**config.mk**
```make
export PLATFORM = ihp-sg13g2
export DESIGN_NAME = pwm_cfg_controller
export DESIGN_NICKNAME = d
export VERILOG_FILES = /design/src/rtl/pwm_cfg_controller.sv
export SDC_FILE = /design/constraint.sdc
export NUM_CORES = 1
export LEC_CHECK = 0
export ABC_CLOCK_PERIOD_IN_PS = 2750
export BUFFER_PORTS_ARGS = -buffer_cell sg13g2_buf_1
export CAP_MARGIN = 10
export CORE_MARGIN = 22
export CORE_UTILIZATION = 45
export DETAILED_ROUTE_END_ITERATION = 8
export PLACE_DENSITY = 0.7
export SLEW_MARGIN = 30
export SYNTH_ARGS = -nofsm -noshare
export SYNTH_HDL_FRONTEND = slang
export SYNTH_SLANG_ARGS = --single-unit
```
**constraint.sdc**
```tcl
create_clock -name clk -period 2.75 [get_ports clk]
set_input_delay 0.6875 -clock clk [delete_from_list [all_inputs] [get_ports clk]]
set_output_delay 0.6875 -clock clk [all_outputs]
set_load 0.02 [all_outputs]
```
**src/rtl/pwm_cfg_controller.sv**
```systemverilog
// PWM configuration controller: owns the enable and duty registers and runs
// a timed fade engine that steps the duty cycle toward a programmed target.
// SPI register writes always take priority over the fade engine.
module pwm_cfg_controller #(
  parameter logic [7:0] STEP_SIZE      = 8'd1,
  parameter logic [7:0] INTERVAL_RESET = 8'd255
) (
  input  logic       clk,
  input  logic       rst_n,
  input  logic       wr_strobe,
  input  logic [6:0] wr_addr,
  input  logic [7:0] wr_data,
  output logic [7:0] en_reg_out_7_0,
  output logic [7:0] en_reg_out_15_8,
  output logic [7:0] en_reg_pwm_7_0,
  output logic [7:0] en_reg_pwm_15_8,
  output logic [7:0] pwm_duty_cycle,
  output logic       fade_busy,
  output logic       fade_done
);

  localparam logic [6:0] ADDR_EN_OUT_LO = 7'h00;
  localparam logic [6:0] ADDR_EN_OUT_HI = 7'h01;
  localparam logic [6:0] ADDR_EN_PWM_LO = 7'h02;
  localparam logic [6:0] ADDR_EN_PWM_HI = 7'h03;
  localparam logic [6:0] ADDR_DUTY      = 7'h04;
  localparam logic [6:0] ADDR_TARGET    = 7'h05;
  localparam logic [6:0] ADDR_INTERVAL  = 7'h06;

  typedef enum logic {StIdle, StRun} state_e;

  state_e     r_state;
  state_e     w_state_next;
  logic [7:0] r_en_out_lo, r_en_out_hi, r_en_pwm_lo, r_en_pwm_hi;
  logic [7:0] w_en_out_lo_next, w_en_out_hi_next, w_en_pwm_lo_next, w_en_pwm_hi_next;
  logic [7:0] r_duty, w_duty_next;
  logic [7:0] r_target, w_target_next;
  logic [7:0] r_interval, w_interval_next;
  logic [7:0] r_cnt, w_cnt_next;
  logic       r_done, w_done_next;

  // Step arithmetic signals
  logic       w_up;
  logic [8:0] w_dist;
  logic       w_arrive;
  logic [7:0] w_stepped;

  // Distance to target and the clamped next duty value for one fade step
  always_comb begin
    w_up = (r_target > r_duty);
    if (w_up) begin
      w_dist = {1'b0, r_target} - {1'b0, r_duty};
    end else begin
      w_dist = {1'b0, r_duty} - {1'b0, r_target};
    end
    w_arrive = (w_dist <= {1'b0, STEP_SIZE});
    // Landing exactly on target prevents overshoot and wrap past 0/255
    if (w_arrive) begin
      w_stepped = r_target;
    end else if (w_up) begin
      w_stepped = r_duty + STEP_SIZE;
    end else begin
      w_stepped = r_duty - STEP_SIZE;
    end
  end

  // Next-state logic: fade engine first, then register writes override it
  always_comb begin
    w_state_next     = r_state;
    w_en_out_lo_next = r_en_out_lo;
    w_en_out_hi_next = r_en_out_hi;
    w_en_pwm_lo_next = r_en_pwm_lo;
    w_en_pwm_hi_next = r_en_pwm_hi;
    w_duty_next      = r_duty;
    w_target_next    = r_target;
    w_interval_next  = r_interval;
    w_cnt_next       = r_cnt;
    w_done_next      = 1'b0;

    if (r_state == StRun) begin
      if (r_cnt != 8'd0) begin
        w_cnt_next = r_cnt - 8'd1;
      end else begin
        w_duty_next = w_stepped;
        w_cnt_next  = r_interval;
        if (w_arrive) begin
          w_state_next = StIdle;
          w_done_next  = 1'b1;
        end
      end
    end

    if (wr_strobe) begin
      case (wr_addr)
        ADDR_EN_OUT_LO: w_en_out_lo_next = wr_data;
        ADDR_EN_OUT_HI: w_en_out_hi_next = wr_data;
        ADDR_EN_PWM_LO: w_en_pwm_lo_next = wr_data;
        ADDR_EN_PWM_HI: w_en_pwm_hi_next = wr_data;
        ADDR_INTERVAL:  w_interval_next  = wr_data;
        ADDR_DUTY: begin
          // Direct write aborts any fade and discards a same-cycle step
          w_duty_next  = wr_data;
          w_state_next = StIdle;
          w_cnt_next   = 8'd0;
          w_done_next  = 1'b0;
        end
        ADDR_TARGET: begin
          // Retarget is judged against the pre-step duty; any step is dropped
          w_target_next = wr_data;
          w_duty_next   = r_duty;
          if (wr_data == r_duty) begin
            w_state_next = StIdle;
            w_cnt_next   = 8'd0;
            w_done_next  = 1'b1;
          end else begin
            w_state_next = StRun;
            w_cnt_next   = r_interval;
            w_done_next  = 1'b0;
          end
        end
        default: ;
      endcase
    end
  end

  // State and configuration registers
  always_ff @(posedge clk or negedge rst_n) begin
    if (!rst_n) begin
      r_state     <= StIdle;
      r_en_out_lo <= 8'h00;
      r_en_out_hi <= 8'h00;
      r_en_pwm_lo <= 8'h00;
      r_en_pwm_hi <= 8'h00;
      r_duty      <= 8'h00;
      r_target    <= 8'h00;
      r_interval  <= INTERVAL_RESET;
      r_cnt       <= 8'h00;
      r_done      <= 1'b0;
    end else begin
      r_state     <= w_state_next;
      r_en_out_lo <= w_en_out_lo_next;
      r_en_out_hi <= w_en_out_hi_next;
      r_en_pwm_lo <= w_en_pwm_lo_next;
      r_en_pwm_hi <= w_en_pwm_hi_next;
      r_duty      <= w_duty_next;
      r_target    <= w_target_next;
      r_interval  <= w_interval_next;
      r_cnt       <= w_cnt_next;
      r_done      <= w_done_next;
    end
  end

  assign en_reg_out_7_0  = r_en_out_lo;
  assign en_reg_out_15_8 = r_en_out_hi;
  assign en_reg_pwm_7_0  = r_en_pwm_lo;
  assign en_reg_pwm_15_8 = r_en_pwm_hi;
  assign pwm_duty_cycle  = r_duty;
  assign fade_busy       = (r_state == StRun);
  assign fade_done       = r_done;

endmodule

```
**ihp-sg13g2_excerpts/config.mk**
```make
# Some lines of ihp-sg13g2/config.mk
# A value set with ?= is a default, which the design's own settings replace.
export DONT_USE_CELLS += \
sg13g2_lgcp_1 \
sg13g2_sighold \
sg13g2_slgcp_1 \
sg13g2_dfrbp_2
export IO_PLACER_V ?= Metal2
export IO_PLACER_H ?= Metal3
export MIN_ROUTING_LAYER    ?= Metal2
export MAX_ROUTING_LAYER    ?= Metal5
```
**ihp-sg13g2_excerpts/tech.lef**
```lef
# Some lines of ihp-sg13g2/lef/sg13g2_tech.lef
LAYER Metal2
  TYPE ROUTING ;
  DIRECTION VERTICAL ;
  PITCH 0.48 ;
  WIDTH 0.20 ;
END Metal2
LAYER Metal3
  TYPE ROUTING ;
  DIRECTION HORIZONTAL ;
  PITCH 0.42 ;
  WIDTH 0.20 ;
END Metal3
LAYER Metal4
  TYPE ROUTING ;
  DIRECTION VERTICAL ;
  PITCH 0.48 ;
  WIDTH 0.20 ;
END Metal4
LAYER Metal5
  TYPE ROUTING ;
  DIRECTION HORIZONTAL ;
  PITCH 0.42 ;
  WIDTH 0.20 ;
END Metal5
# Some lines of ihp-sg13g2/lef/sg13g2_stdcell.lef
SITE CoreSite
  CLASS CORE ;
  SIZE 0.48 BY 3.78 ;
END CoreSite
```
**ihp-sg13g2_excerpts/setRC.tcl**
```tcl
# Some lines of ihp-sg13g2/setRC.tcl
# Resistance in kohm and capacitance in pF, per um of wire. Final timing uses extracted values instead.
set_layer_rc -layer Metal2 -resistance 2.53519E-03 -capacitance 1.69121E-04
set_layer_rc -layer Metal3 -resistance 1.54329E-03 -capacitance 1.82832E-04
set_layer_rc -layer Metal4 -resistance 6.31424E-04 -capacitance 1.66454E-04
set_layer_rc -layer Metal5 -resistance 6.84051E-04 -capacitance 8.57431E-05
set_wire_rc -signal -resistance 2.07259E-03 -capacitance 1.73072E-04
set_wire_rc -clock -resistance 2.48603E-03 -capacitance 1.44812E-04
```
**ihp-sg13g2_excerpts/cells.lib**
```liberty
/* Parts of the Liberty data used for synthesis and timing (excerpt, values as in the source). It
   holds, for a selection of cell families, the type with the most instances after synthesis of run
   1. It also covers part of the worst setup path after layout of run 1. Some of that path's arcs
   have their delay table, with only the index points near the path's slews and loads. Of an arc's
   conditions, only those that set its delay on the path are kept. Other cells, attributes and
   tables are omitted. */
/* ihp-sg13g2/lib/sg13g2_stdcell_typ_1p20V_25C.lib */
library (sg13g2_stdcell_typ_1p20V_25C) {
  delay_model : table_lookup;
  capacitive_load_unit (1,pf);
  leakage_power_unit : "1pW";
  time_unit : "1ns";
  voltage_unit : "1V";
  input_threshold_pct_fall : 50;
  input_threshold_pct_rise : 50;
  nom_temperature : 25;
  nom_voltage : 1.2;
  output_threshold_pct_fall : 50;
  output_threshold_pct_rise : 50;
  slew_lower_threshold_pct_fall : 20;
  slew_lower_threshold_pct_rise : 20;
  slew_upper_threshold_pct_fall : 80;
  slew_upper_threshold_pct_rise : 80;
  operating_conditions (sg13g2_stdcell_typ_1p20V_25C) {
    process : 1;
    temperature : 25;
    voltage : 1.2;
  }
  lu_table_template (TIMING_DELAY_7x7ds1) {
    variable_1 : input_net_transition;
    variable_2 : total_output_net_capacitance;
  }
  cell (sg13g2_a221oi_1) {
    area : 14.5152;
    pin (Y) {
      direction : "output";
      function : "!((A1*A2)+(B1*B2)+C1)";
      max_capacitance : 0.3;
      timing () {
        related_pin : "B1";
        timing_sense : negative_unate;
        timing_type : combinational;
        when : "(A1 * !A2 * B2 * !C1)";
        cell_rise (TIMING_DELAY_7x7ds1) {
          index_1 ("0.0186, 0.0966");
          index_2 ("0.001, 0.0234, 0.039");
          values ( \
            "0.0954356, 0.296232, 0.433787", \
            "0.122105, 0.32595, 0.464102" \
          );
        }
      }
    }
    pin (A1) {
      direction : "input";
      capacitance : 0.00296655;
    }
    pin (A2) {
      direction : "input";
      capacitance : 0.00300247;
    }
    pin (B1) {
      direction : "input";
      capacitance : 0.00292453;
    }
    pin (B2) {
      direction : "input";
      capacitance : 0.00302059;
    }
    pin (C1) {
      direction : "input";
      capacitance : 0.0028559;
    }
  }
  cell (sg13g2_and4_1) {
    area : 14.5152;
    pin (X) {
      direction : "output";
      function : "(A*B*C*D)";
      max_capacitance : 0.3;
      timing () {
        related_pin : "D";
        timing_sense : positive_unate;
        timing_type : combinational;
        cell_rise (TIMING_DELAY_7x7ds1) {
          index_1 ("0.0186, 0.0966");
          index_2 ("0.001, 0.0234");
          values ( \
            "0.139669, 0.222515", \
            "0.167619, 0.250848" \
          );
        }
      }
    }
    pin (A) {
      direction : "input";
      capacitance : 0.00236977;
    }
    pin (B) {
      direction : "input";
      capacitance : 0.00249579;
    }
    pin (C) {
      direction : "input";
      capacitance : 0.00249119;
    }
    pin (D) {
      direction : "input";
      capacitance : 0.00249915;
    }
  }
  cell (sg13g2_buf_1) {
    area : 7.2576;
    pin (X) {
      direction : "output";
      function : "A";
      max_capacitance : 0.3;
      timing () {
        related_pin : "A";
        timing_sense : positive_unate;
        timing_type : combinational;
        cell_rise (TIMING_DELAY_7x7ds1) {
          index_1 ("0.0186, 0.0966, 0.174, 0.3294");
          index_2 ("0.001, 0.0234, 0.039");
          values ( \
            "0.0497009, 0.115315, 0.158891", \
            "0.0829743, 0.149228, 0.192875", \
            "0.103788, 0.170779, 0.214343", \
            "0.132908, 0.202704, 0.246186" \
          );
        }
      }
    }
    pin (A) {
      direction : "input";
      capacitance : 0.00226339;
    }
  }
  cell (sg13g2_dfrbpq_1) {
    area : 48.9888;
    cell_leakage_power : 510.516;
    pin (Q) {
      direction : "output";
      function : "IQ";
      max_capacitance : 0.3;
      timing () {
        related_pin : "CLK";
        timing_sense : non_unate;
        timing_type : rising_edge;
        cell_rise (TIMING_DELAY_7x7ds1) {
          index_1 ("0.0186, 0.0966");
          index_2 ("0.001, 0.0234, 0.039");
          values ( \
            "0.156312, 0.221556, 0.264872", \
            "0.193883, 0.259702, 0.303134" \
          );
        }
      }
    }
    pin (CLK) {
      direction : "input";
      capacitance : 0.00276968;
    }
    pin (D) {
      direction : "input";
      capacitance : 0.00141962;
    }
    pin (RESET_B) {
      direction : "input";
      capacitance : 0.00508666;
    }
    ff (IQ,IQN) {
      clear : "RESET_B'";
      clocked_on : "CLK";
      next_state : "D";
    }
  }
  cell (sg13g2_mux2_1) {
    area : 18.144;
    cell_leakage_power : 246.339;
    pin (X) {
      direction : "output";
      function : "(!S*A0)+(S*A1)";
      max_capacitance : 0.3;
      timing () {
        related_pin : "S";
        timing_sense : negative_unate;
        timing_type : combinational;
        when : "(A0 * !A1)";
        cell_fall (TIMING_DELAY_7x7ds1) {
          index_1 ("0.3294, 0.6408");
          index_2 ("0.001, 0.0234");
          values ( \
            "0.223782, 0.289763", \
            "0.268417, 0.334422" \
          );
        }
      }
    }
    pin (A0) {
      direction : "input";
      capacitance : 0.00278055;
    }
    pin (A1) {
      direction : "input";
      capacitance : 0.00288461;
    }
    pin (S) {
      direction : "input";
      capacitance : 0.00505031;
    }
  }
  cell (sg13g2_nand2_1) {
    area : 7.2576;
    cell_leakage_power : 81.2456;
    pin (Y) {
      direction : "output";
      function : "!(A*B)";
      max_capacitance : 0.3;
    }
    pin (A) {
      direction : "input";
      capacitance : 0.00288593;
    }
    pin (B) {
      direction : "input";
      capacitance : 0.00297812;
    }
  }
  cell (sg13g2_nor2b_1) {
    area : 9.072;
    pin (Y) {
      direction : "output";
      function : "!(A+!B_N)";
      max_capacitance : 0.3;
      timing () {
        related_pin : "A";
        timing_sense : negative_unate;
        timing_type : combinational;
        cell_fall (TIMING_DELAY_7x7ds1) {
          index_1 ("0.0966, 0.174, 0.3294");
          index_2 ("0.001, 0.0234");
          values ( \
            "0.0430792, 0.119788", \
            "0.0544813, 0.15415", \
            "0.0687593, 0.205549" \
          );
        }
      }
    }
    pin (A) {
      direction : "input";
      capacitance : 0.00292348;
    }
    pin (B_N) {
      direction : "input";
      capacitance : 0.00226593;
    }
  }
  cell (sg13g2_o21ai_1) {
    area : 9.072;
    cell_leakage_power : 126.64;
    pin (Y) {
      direction : "output";
      function : "!((A1+A2)*B1)";
      max_capacitance : 0.3;
      timing () {
        related_pin : "A1";
        timing_sense : negative_unate;
        timing_type : combinational;
        cell_rise (TIMING_DELAY_7x7ds1) {
          index_1 ("0.0186, 0.0966");
          index_2 ("0.0234, 0.039, 0.0648");
          values ( \
            "0.223627, 0.330984, 0.508018", \
            "0.256032, 0.363672, 0.540956" \
          );
        }
      }
    }
    pin (A1) {
      direction : "input";
      capacitance : 0.00337155;
    }
    pin (A2) {
      direction : "input";
      capacitance : 0.0033406;
    }
    pin (B1) {
      direction : "input";
      capacitance : 0.00320963;
    }
  }
}
```
# Yosys cells after proc, flatten, opt, wreduce, memory -nomap -nowiden
# Index checks and enable logic that the tools add are counted.
dict set report word_totals {
  reg_bits 66
  elab_cells 57
}
dict set report classes {
  n_addsub 5
  order_cmp 2
  n_eq_ne 8
  mux 24
  reduce_logical 8
}
# op count
set ops {}
lappend ops {{2-to-1 mux 8 bit} 9}
lappend ops {{case mux 8 bit (2 select lines)} 2}
lappend ops {{equality test 7 x 3 -> 1 bit, second input constant} 3}
lappend ops {{subtractor 8 x 8 -> 9 bit} 2}
lappend ops {{subtractor 8 x 1 -> 8 bit, second input constant} 2}
lappend ops {{equality test 7 x 2 -> 1 bit, second input constant} 2}
lappend ops {{AND reduction 2 bit} 6}
lappend ops {{2-to-1 mux 1 bit} 10}
lappend ops {{less-or-equal comparator 9 x 1 -> 1 bit, second input constant} 1}
lappend ops {{2-to-1 mux 9 bit} 1}
lappend ops {{adder 8 x 1 -> 8 bit, second input constant} 1}
lappend ops {{equality test 8 bit} 1}
lappend ops {{> comparator 8 bit} 1}
lappend ops {{nonzero test 8 bit} 1}
lappend ops {{equality test 7 x 1 -> 1 bit, second input constant} 1}
lappend ops {{logical NOT 7 bit} 1}
lappend ops {{case mux 1 bit (2 select lines)} 2}
lappend ops {{!= test 2 bit, second input constant} 1}

# Longest topological paths before layout
# Gate-level depths: netlist of run 1.
dict set report logic_depth {
  depth_word 8
  depth_mapped 13
  ltp_nobuf 9
}

# Least setup slack after synthesis of run 1
# Ideal clock, no wire load.
dict set report synth_path {
  kind {reg2reg}
  from {register r_duty[5], in the netlist pwm_duty_cycle[5]}
  to {register r_duty[4], in the netlist pwm_duty_cycle[4]}
  setup_time_ns 0.139
  arrival_time_ns 1.925
  setup_slack_ns 0.686
  path_stages_with_launch 11
  path_buffers 1
  synth_period_minus_slack_ns 2.064
  path_cell_list {dfrbpq_1 > buf_2 > xor2_1 > or4_1 > nor4_1 > or3_1 > mux2_1 > or4_1 > nor4_2 > mux2_1 > a221oi_1}
}
dict set report synth_between {
  elab_chain_len 8
  elab_cells_between_ends 11
  classes_between {2 x add/sub; 2 x order compare; 7 x mux}
}
# item line_no
set synth_rtl {}
lappend synth_rtl {{start, declared} 36} ;# logic [7:0] r_duty, w_duty_next;
lappend synth_rtl {{start signal, assigned} 145} ;# r_duty <= w_duty_next;
lappend synth_rtl {{subtractor 8 x 8 -> 9 bit, or another cell as far along} 54} ;# w_dist = {1'b0, r_duty} - {1'b0, r_target};
lappend synth_rtl {{2-to-1 mux 9 bit} 51} ;# if (w_up) begin
lappend synth_rtl {{less-or-equal comparator 9 x 1 -> 1 bit} 56} ;# w_arrive = (w_dist <= {1'b0, STEP_SIZE});
lappend synth_rtl {{2-to-1 mux 8 bit *} 58} ;# if (w_arrive) begin
lappend synth_rtl {{2-to-1 mux 8 bit *} 81} ;# if (r_cnt != 8'd0) begin
lappend synth_rtl {{2-to-1 mux 8 bit *} 80} ;# if (r_state == StRun) begin
lappend synth_rtl {{case mux 8 bit (2 select lines)} 94} ;# case (wr_addr)
lappend synth_rtl {{2-to-1 mux 8 bit *} 93} ;# if (wr_strobe) begin
# Every way passes the cells marked *; elsewhere a longest branch is shown, timed or not.
# A chain may end at the register's enable or synchronous reset.

# Worst setup path in the final report of run 1
dict set report layout_path {
  from {register r_duty[1], in the netlist pwm_duty_cycle[1]}
  to {register r_duty[4], in the netlist pwm_duty_cycle[4]}
}
# The elaborated chain is that of the path after synthesis.

# Cells and area after synthesis of run 1, for the excerpt's cell types
# lib_cell count total_area_um2
set synth_cell_usage {}
lappend synth_cell_usage {dfrbpq_1 66 3233.3}
lappend synth_cell_usage {mux2_1 43 780.2}
lappend synth_cell_usage {o21ai_1 35 317.5}
lappend synth_cell_usage {nand2_1 26 188.7}
lappend synth_cell_usage {buf_1 22 159.7}
lappend synth_cell_usage {nor2b_1 17 154.2}
lappend synth_cell_usage {a221oi_1 12 174.2}
lappend synth_cell_usage {and4_1 2 29.0}
lappend synth_cell_usage {{other types (26)} 193 2040.8}
lappend synth_cell_usage {total 416 7077.6}

# Slew, load and delay along the final worst setup path of run 1
# Extracted parasitics: loads include the wires, and delays are computed at the effective capacitance, not at the whole load.
dict set report layout_launch {
  kind {reg2reg}
  launch_clk_at_ns 0.3291
}
# lib_cell arc edge_in_out input_wire_delay_ns input_transition_ns load_pF arc_delay_ns out_arrival_ns
set layout_arcs {}
lappend layout_arcs {dfrbpq_1 CLK->Q rise->rise 0.0000 0.0323 0.0328 0.2542 0.5833}
lappend layout_arcs {buf_1 A->X rise->rise 0.0002 0.1383 0.0284 0.1748 0.7582}
lappend layout_arcs {nor2b_1 A->Y rise->fall 0.0003 0.1222 0.0224 0.1273 0.8858}
lappend layout_arcs {nor3_2 A->Y fall->rise 0.0002 0.1010 0.0239 0.1994 1.0854}
lappend layout_arcs {nor3_1 C->Y rise->fall 0.0003 0.1852 0.0046 0.0766 1.1623}
lappend layout_arcs {o21ai_1 A1->Y fall->rise 0.0000 0.0689 0.0310 0.2967 1.4590}
lappend layout_arcs {buf_1 A->X rise->rise 0.0004 0.3278 0.0179 0.1851 1.6444}
lappend layout_arcs {and4_1 D->X rise->rise 0.0001 0.0852 0.0040 0.1745 1.8190}
lappend layout_arcs {nor3_1 C->Y rise->fall 0.0000 0.0436 0.0077 0.0482 1.8673}
lappend layout_arcs {nor4_2 B->Y fall->rise 0.0001 0.0582 0.0417 0.3636 2.2309}
lappend layout_arcs {mux2_1 S->X rise->fall 0.0009 0.3959 0.0080 0.2540 2.4858}
lappend layout_arcs {a221oi_1 B1->Y fall->rise 0.0001 0.0490 0.0036 0.1294 2.6153}
dict set report layout_path_end {
  arrival_time_ns 2.6154
  t_required_ns 2.9377
  setup_slack_ns 0.3224
}

==> metrics.cfg, run 1 <==
[die]
die_w_um = 169
start_util = 0.467
io_pins = 60
dieArea_mm2 = 0.0287
die_y_um = 169
taps = 0
rows = 32
core_area_mm2 = 0.0152

[grt]
grt_max_degree = 17
grt_pass1_wl_um = 22700
antenna_found_initial = 0
grt_use_total = 0.0696
grt_overflow_total = 0
grt_pass1_vias = 3463

[synth]
ys_warn_count = 1
syn_inst = 416
syn_nets = 434
synth_top_area_share = 0.457
synth.most_common_cell = dfrbpq_1
synth.largest_area_cell = dfrbpq_1
synth_ff_type = dfrbpq_1
ys_top_cells_by_area = dfrbpq_1 46%, mux2_1 11%, o21ai_1 4.5%, xor2_1 3.3%, nand2_1 2.7%
postSynthAreaPerCell_um2 = 17.0
synth_area_mm2 = 0.00708
synth-seq-cells = 66
synth_commonest_cells = 66 x dfrbpq_1, 43 x mux2_1, 35 x o21ai_1
yosysUniqueCellTypes = 34
synth-seq-area-share = 0.457

[sta]
fmax_mhz = 412
fin_crit_ps = 2430
fin_setup_tns_ps = 0
rsz0062_at_grt = false
maxSlewViolCount = 0
worstMarginPinSlew_ps = 473
fin_crit_sh = 0.883
whs_ps = 275
final-hold-violation-count = 0
skew_ps = 2.69
relSlewSlack = 0.811
setup_violations = 0
drv_fanout = 1

[placement]
post-place-cells = 473
dp_hpwl_um = 10900
gp_congestion = 0.558
port_buffers = 59

[critical_path]
crit_path_start = pwm_duty_cycle[1]
r2r-start = pwm_duty_cycle[1]
crit_type = register to register
crit_arrival_ps = 2620
start_kind = register
crit_required_ps = 2940
end_kind = register
crit_fanout = 7

[cts]
cts.reportedPaths.clkPinSlew_ps = 30
clock-sinks = 66
cts_buffers = 17
cts_tree = done
postCtsSetupRepairBufs = 0
cts_max_path_buffers = 2
cts_resized = 0
hold_buffers = 0
clock-root-buffer = buf_4
clock_latency_ps = 330
ctsHtreeMaxLevel = 4

[power]
sw_frac_of_total = 0.259
p_int_mw = 2.26
vdd_drop_max_mv = 2.64
pwr-share-clk = 0.240
p_sw_mw = 0.791
cellPowerDensity_mw_per_mm2 = 388
finalPower_mw = 3.05
p_comb_frac = 0.244
seq_power_share = 0.516
p_leak_nw = 492

[final_layout]
fin_util = 0.520
fill_cells = 872
antennaDiodeCount = 0
layout.nets = 510
area_delta_synth_final_pct = 11.2
multi_input_area_mm2 = 0.00343
drive_gt1_frac = 0.0476
layoutNonFillerInstCount = 504
final-seq-area_mm2 = 0.00323

[detailed_routing]
dr.pass1.iters = 4
drt-initial-drc-count = 146
drt_wl_total_um = 14200
drc = 0
vias_per_cell = 6.54
vias = 3296
wl_per_cell_um = 28.3
ant_nets = 0

[hold_path]
hp-start = r_interval[3]
hp-class = register to register

[job]
maxCapViolCount = 0

[run_status]
status = finished, violations left
violations = fanout limit

==> cells in the final DEF (no fill, tap or decap), types with 12 or more instances in the layout <==
cell type	netlist	final
buf_8	4	16
xor2_1	16	16
mux2_1	43	43
inv_1	14	28
nor3_1	17	17
nor2_1	18	18
nand3_1	14	14
buf_1	22	89
nand2b_1	15	15
o21ai_1	35	35
nand2_1	26	26
nor2b_1	17	17
a21oi_1	15	15
dfrbpq_1	66	66
a221oi_1	12	12
==> per-stage QoR <==
stage	setup slack [ps]	area, um^2
global route	122	7870
CTS	342	7870
finish	322	7870
global placement	460	7400
floorplan	686	7080
detailed placement	388	7400
==> area by class of cell <==
class / instances / area share
multi-input combinational: 302 / 0.436
clock inverter: 14 / 0.00968
sequential: 66 / 0.411
inverter: 14 / 0.00968
timing repair buffer: 91 / 0.0844
clock buffer: 17 / 0.0498
==> path summary, 6_finish.rpt <==
| check | cells after the start | end | slack, ps |
|---|---|---|---|
| max in group asynchronous | 4 | r_interval[5] | 1490 |
| setup reg to reg | 11 | pwm_duty_cycle[4] | 320 |
| setup / recovery | 11 | pwm_duty_cycle[4] | 320 |
| hold reg to reg | 1 | r_cnt[3] | 280 |
| hold / removal | 1 | r_cnt[3] | 280 |
| min in group asynchronous | 1 | en_reg_out_15_8[2] | 620 |
==> registers in the layout, indices dropped and copies added (netlist names) <==
| name | cells |
|---|---|
| en_reg_pwm_15_8 | 8 |
| r_cnt | 8 |
| fade_done | 1 |
| en_reg_out_15_8 | 8 |
| fade_busy | 1 |
| en_reg_out_7_0 | 8 |
| en_reg_pwm_7_0 | 8 |
| r_target | 8 |
| pwm_duty_cycle | 8 |
| r_interval | 8 |
==> power by group through the flow <==
stage | logic (mW) | clock network, mW | registers, mW
2_1_floorplan | 0.575 | 0 | 1.59
3_3_place_gp | 0.722 | 0 | 1.58
3_5_place_dp | 0.738 | 0 | 1.59
4_1_cts | 0.747 | 0.743 | 1.58
5_1_grt | 0.829 | 0.782 | 1.59
6_report | 0.746 | 0.732 | 1.57
==> critical path: stages, from the launching register on <==
cell and delay [ps]:
dfrbpq_1 250, buf_1 170, nor2b_1 130, nor3_2 200
nor3_1 80, o21ai_1 300, buf_1 190, and4_1 170
nor3_1 50, nor4_2 360, mux2_1 250, a221oi_1 130
==> cells by family (layout without fill, tap and decap cells) <==
family	after synthesis	count (layout)	share of synthesized area
flops	66	66	0.457
xor+xnor	26	26	0.0533
compound gates	76	76	0.111
mux	43	43	0.110
simple gates	157	157	0.210
buf+inv	48	136	0.0584
==> layer usage <==
| metal | wire [um] | share of wire | vias up | GRT usage |
|---|---|---|---|---|
| Metal1 | - | - | 1683 | - |
| Metal3 | 6800 | 0.48 | 101 | 0.117 |
| Metal2 | 6900 | 0.48 | 1512 | 0.166 |
| Metal5 | 0 | 0 | - | 0 |
| Metal4 | 536 | 0.038 | 0 | 0.00127 |
Power figures use the tool's default switching activity.
==> inputs of run 2 (changes only) <==
- REMOVE_ABC_BUFFERS: not set -> 1
==> run 2 against run 1 <==
  * The run still ends with fanout limit unresolved
  * Clock power is essentially flat
  * Sequential power is essentially flat
  * Worst setup slack improved by 33 ps
  * Combinational power increased by 1%
  * Count of clock-buffer cells in the layout did not move
==> metrics.cfg, run 2 (same netlist as run 1, synthesis figures left out) <==
[grt]
grt_max_degree = 17  ; unchanged
grt_pass1_vias = 3378  ; -2.5%
grt_use_total = 0.0685  ; -0.00114
grt_pass1_wl_um = 22100  ; -2.9%
antenna_found_initial = 0  ; unchanged
grt_overflow_total = 0  ; unchanged

[critical_path]
path_cells = nor2b_2 -> o21ai_1 -> nor4_1 -> or3_1 -> mux2_1 -> or4_1 -> nor4_2 -> buf_1 -> or3_1 -> nand3_1
path_buf_inv = 1  ; -1
end_kind = register
crit_family = simple AND/OR/NAND/NOR gates
cpMaxStageDelayCell = nor4_2
crit_type = register to register
cpPeakStageDelay_ps = 410  ; +50 ps
crit_required_ps = 2960  ; +20 ps
crit_fanout = 7  ; unchanged
crit_arrival_ps = 2600  ; -20 ps
cp_common_cell = or3_1
start_kind = register

[placement]
dpl_cell_area_mm2 = 0.00743  ; +0.34%
pre_cts_ws_ps = 388  ; +0.493 ps
port_buffers = 59  ; unchanged
gp_congestion = 0.499  ; -11%
dp_hpwl_um = 11100  ; +1.5%

[power]
seq_power_share = 0.513  ; -0.003
pwr-share-clk = 0.240  ; about the same
p_int_mw = 2.26  ; +0.15%
vdd_drop_max_mv = 6.03  ; +130%
cellPowerDensity_mw_per_mm2 = 387  ; about the same
p_sw_mw = 0.794  ; +0.44%
p_comb_frac = 0.247  ; +0.003
sw_frac_of_total = 0.260  ; +0.000550
p_leak_nw = 493  ; +0.14%

[sta]
drv_fanout = 1  ; unchanged
maxSlewViolCount = 0  ; unchanged
relSlewSlack = 0.814  ; +0.00209
setup_violations = 0  ; unchanged
final-hold-violation-count = 0  ; unchanged
fin_crit_sh = 0.871  ; -0.0120
worst_slack_ps = 355  ; +32.9 ps
fmax_mhz = 418  ; +1.4%
fin_crit_ps = 2390  ; -32.9 ps
whs_ps = 278  ; +2.94 ps
worstMarginPinSlew_ps = 468  ; -5.24 ps
skew_ps = 3.94  ; +1.25 ps
rsz0062_at_grt = false
fin_setup_tns_ps = 0  ; unchanged

[final_layout]
area_delta_synth_final_pct = 11.6
fin_util = 0.521  ; +0.00168
drive_gt1_frac = 0.0433  ; -0.00431
mostFrequentLayoutCell = buf_1
fin_area_mm2 = 0.00790  ; +0.32%
fill_cells = 861  ; -1.3%
layout.nets = 514  ; +0.78%
mostFrequentLayoutCells = 95 x buf_1, 66 x dfrbpq_1, 43 x mux2_1
antennaDiodeCount = 0  ; unchanged

[cts]
clock-root-buffer = buf_4
hold_buffers = 0  ; unchanged
postCtsSetupRepairBufs = 0  ; unchanged
cts_buffers = 17  ; unchanged
cts_tree = done
ctsHtreeMaxLevel = 4  ; unchanged
cts.reportedPaths.clkPinSlew_ps = 30  ; about the same
cts_resized = 0  ; unchanged
cts_max_path_buffers = 2  ; unchanged
clock_latency_ps = 330  ; about the same
clock-sinks = 66  ; unchanged

[detailed_routing]
metal2_length_um = 7730  ; +12%
metal3_length_um = 6140  ; -9.6%
wl_per_cell_um = 27.9  ; -1.1%
dr.pass1.iters = 4  ; unchanged
vias = 3317  ; +0.64%
drt_wl_total_um = 14200  ; -0.30%
ant_nets = 0  ; unchanged
vias_per_cell = 6.53  ; -0.16%
drc = 0  ; unchanged
drt-initial-drc-count = 175  ; +20%
dr_wl_metal4_um = 322  ; -40%

[die]
die_y_um = 169  ; unchanged
die_w_um = 169  ; unchanged
start_util = 0.467  ; unchanged
dieArea_mm2 = 0.0287  ; unchanged
taps = 0  ; unchanged
core_area_mm2 = 0.0152  ; unchanged
rows = 32  ; unchanged
io_pins = 60  ; unchanged

[hold_path]
hp-class = register to register

[job]
maxCapViolCount = 0  ; unchanged

[run_status]
status = finished, violations left
violations = fanout limit

## run 2: cell types whose count changed in the layout (fill, tap and decap cells not counted), sizes merged
cell | previous run | this run
buf | 108 | 112
## run 2: final timing paths
path,from,endpoint,slack [ps],depth (start not counted)
max in group asynchronous,rst_n,r_cnt[3],1440,4
max reg2reg,r_target[2],pwm_duty_cycle[2],360,10
min,r_interval[6],r_cnt[6],280,1
min reg2reg,r_interval[6],r_cnt[6],280,1
min in group asynchronous,rst_n,en_reg_out_15_8[6],640,1
max,r_target[2],pwm_duty_cycle[2],360,10
## run 2: power groups by stage
| stage | combinational, mW | sequential, mW | clock, mW |
|---|---|---|---|
| after floorplan | 0.487 | 1.62 | 0 |
| after global placement | 0.736 | 1.58 | 0 |
| after detailed placement | 0.749 | 1.58 | 0 |
| after CTS | 0.755 | 1.57 | 0.745 |
| after global routing | 0.832 | 1.58 | 0.783 |
| final | 0.756 | 1.57 | 0.735 |
## run 2: metal layers
| metal | vias to the layer above | track usage | part of all wire |
|---|---|---|---|
| Metal1 | 1702 | - | - |
| Metal2 | 1552 | 0.176 | 0.54 |
| Metal3 | 63 | 0.106 | 0.43 |
| Metal4 | 0 | 0 | 0.023 |
| Metal5 | - | 0 | 0 |
## run 2: worst reg2reg max path, stage delays in order, from the launching register on
cell and delay, ps:
dfrbpq_1 280, nor2b_2 210, o21ai_1 180, nor4_1 230
or3_1 160, mux2_1 170, or4_1 230, nor4_2 410
buf_1 220, or3_1 110, nand3_1 60
## run 2: through the flow
stage / cells / power (mW)
2_1_floorplan: 382 / 2.10
3_3_place_gp: 477 / 2.31
3_5_place_dp: 477 / 2.33
4_1_cts: 508 / 3.07
5_1_grt: 508 / 3.20
6_report: 508 / 3.06
## run 2: final cells by class
type                    count  area [um^2]  area share
multi-input cells         302         3430       0.434
clock buffers              17          392      0.0496
repair buffers             95          689      0.0873
flip-flops and latches     66         3230       0.409
inverters                  14         76.2     0.00965
clock inverters            14         76.2     0.00965
==> inputs of run 3 (changes only) <==
- CORE_MARGIN: 22 -> 17
==> run 3 against run 2 <==
  * The run still ends with fanout limit unresolved
  * Sequential share of layout area about the same
  * Sequential power barely moved
  * Combinational power down 0.8%
  * Via count down 1.9%
  * Fmax decreased by 0.14%
  * Hold slack improved by 0.87 ps
  * Critical path depth fell by 1
  * Clock skew increased by 4.4 ps
  * Final cell count shrank 0.20%
  * Power hardly changed
  * Worst setup slack worse by 3.3 ps
  * Non-clock buffer count down 1
  * Highest routed layer unchanged
==> metrics.cfg, run 3 (same netlist as run 1, synthesis figures left out) <==
[detailed_routing]
dr.pass1.iters = 4  ; unchanged
drt-initial-drc-count = 148  ; -15%
ant_nets = 0  ; unchanged
vias_per_cell = 6.42  ; -1.7%
drt_wl_total_um = 13800  ; -2.6%
wl_per_cell_um = 27.3  ; -2.4%
drc = 0  ; unchanged
vias = 3253  ; -1.9%

[grt]
grt_pass1_wl_um = 22200  ; +0.75%
grt_max_degree = 17  ; unchanged
grt_use_metal4 = 0.00125  ; +0.00125
metal3_usage = 0.120  ; +0.0139
grt.busiest_layer = Metal2
grt_overflow_total = 0  ; unchanged
antenna_found_initial = 0  ; unchanged
metal2_usage = 0.188  ; +0.0114
grt_use_total = 0.0751  ; +0.00666
grt_pass1_vias = 3420  ; +1.2%

[die]
start_util = 0.469  ; +0.00180
io_pins = 60  ; unchanged
taps = 0  ; unchanged
die_w_um = 159  ; -5.9%
core_area_mm2 = 0.0151  ; -0.38%
dieArea_mm2 = 0.0254  ; -11%
rows = 32  ; unchanged
die_y_um = 159  ; -5.9%

[final_layout]
fill_cells = 867  ; +0.70%
drive_gt1_frac = 0.0434  ; +0.0000854
antennaDiodeCount = 0  ; unchanged
area_delta_synth_final_pct = 11.5  ; about the same
layoutNonFillerInstCount = 507  ; -0.20%
mostFrequentLayoutCells = 94 x buf_1, 66 x dfrbpq_1, 43 x mux2_1
layout.nets = 513  ; -0.19%
mostFrequentLayoutCell = buf_1

[sta]
worst_slack_ps = 352  ; -3.35 ps
final-hold-violation-count = 0  ; unchanged
relSlewSlack = 0.832  ; +0.0188
maxSlewViolCount = 0  ; unchanged
whs_ps = 279  ; +0.867 ps
setup_violations = 0  ; unchanged
skew_ps = 8.31  ; +4.37 ps
rsz0062_at_grt = false
fmax_mhz = 417  ; -0.14%
fin_crit_ps = 2400  ; +3.35 ps
fin_crit_sh = 0.872  ; +0.00122
fin_setup_tns_ps = 0  ; unchanged
worstMarginPinSlew_ps = 420  ; -47.2 ps
drv_fanout = 1  ; unchanged

[hold_path]
min_to = r_cnt[3]
hp-class = register to register
hp-start = r_interval[3]
holdPathStages = 1  ; unchanged

[run_status]
status = finished, violations left
violations = fanout limit

[critical_path]
crit_type = register to register
path_cells = xnor2_1 -> nand2_2 -> nor4_1 -> or3_1 -> mux2_1 -> or4_1 -> nor4_2 -> mux2_1 -> a221oi_1
crit_arrival_ps = 2590  ; about the same
start_kind = register
r2r_setup_slack_ps = 350  ; about the same
crit_fanout = 8  ; +1
cp_common_cell = mux2_1
crit_required_ps = 2940  ; -20 ps
cpPeakStageDelay_ps = 360  ; -50 ps
cpMaxStageDelayCell = nor4_2
reg2reg_depth = 9  ; -1
r2r-start = pwm_duty_cycle[3]
end_kind = register
reg2reg_to = pwm_duty_cycle[3]

[cts]
cts_max_path_buffers = 2  ; unchanged
clock-root-buffer = buf_4
postCtsSetupRepairBufs = 0  ; unchanged
cts_tree = done
clock_latency_ps = 330  ; about the same
clock-sinks = 66  ; unchanged
ctsHtreeMaxLevel = 4  ; unchanged
hold_buffers = 0  ; unchanged
cts_buffers = 17  ; unchanged
cts_resized = 0  ; unchanged
cts.reportedPaths.clkPinSlew_ps = 30  ; about the same

[job]
maxCapViolCount = 0  ; unchanged

[placement]
post-place-cells = 476  ; -0.21%
dp_hpwl_um = 10800  ; -2.4%
pre_cts_ws_ps = 390  ; +1.81 ps
port_buffers = 59  ; unchanged
gp_congestion = 0.493  ; -1.2%

[power]
p_leak_nw = 487  ; -1.2%
vdd_drop_max_mv = 9.65  ; +60%
cellPowerDensity_mw_per_mm2 = 388  ; about the same

==> run 3: changes by cell type in the layout (fill, tap and decap cells not counted), sizes merged <==
cell and change:
buf -1
==> run 3: worst max-delay path by stage <==
stage | slack, ps | from | to
floorplan | 400 | pwm_duty_cycle[5] | pwm_duty_cycle[3]
global placement | 410 | pwm_duty_cycle[5] | pwm_duty_cycle[0]
detailed placement | 390 | pwm_duty_cycle[5] | pwm_duty_cycle[3]
CTS | 380 | pwm_duty_cycle[5] | pwm_duty_cycle[3]
global route | 180 | pwm_duty_cycle[3] | pwm_duty_cycle[5]
finish | 350 | pwm_duty_cycle[3] | pwm_duty_cycle[3]
==> run 3: layer usage <==
layer   routed length [um]  part of all wire
Metal2                7540              0.54
Metal3                6080              0.44
Metal4                 222             0.016
Metal5                   0                 0
==> run 3: final cells by class <==
class	instances	area [um^2]	area share
Inverter	14	76.2	0.00966
Sequential cell	66	3230	0.410
Timing Repair Buffer	94	682	0.0865
Clock inverter	14	76.2	0.00966
Multi-Input combinational cell	302	3430	0.435
Clock buffer	17	392	0.0497
==> run 3: worst max-delay path: cells and delay by family, from the launching register on <==
family | cells | cell delay [ps]
AND/OR/NAND/NOR | 5 | 1170
XOR/XNOR | 1 | 260
AO/OA/AOI/OAI | 1 | 130
flip-flops | 1 | 280
multiplexers | 2 | 410
==> run 3: power by group <==
part	switching [mW]	internal, mW
clock	0.280	0.453
combinational	0.429	0.321
sequential	0.0868	1.49
total	0.796	2.26
==> run 3: metrics by stage <==
step	instance area [um^2]	util	power, mW
CTS	7890	0.523	3.06
floorplan	6740	-	2.10
global placement	7420	0.492	2.31
detailed placement	7420	0.492	2.33
global route	7890	0.523	3.21
finish	7890	0.523	3.06
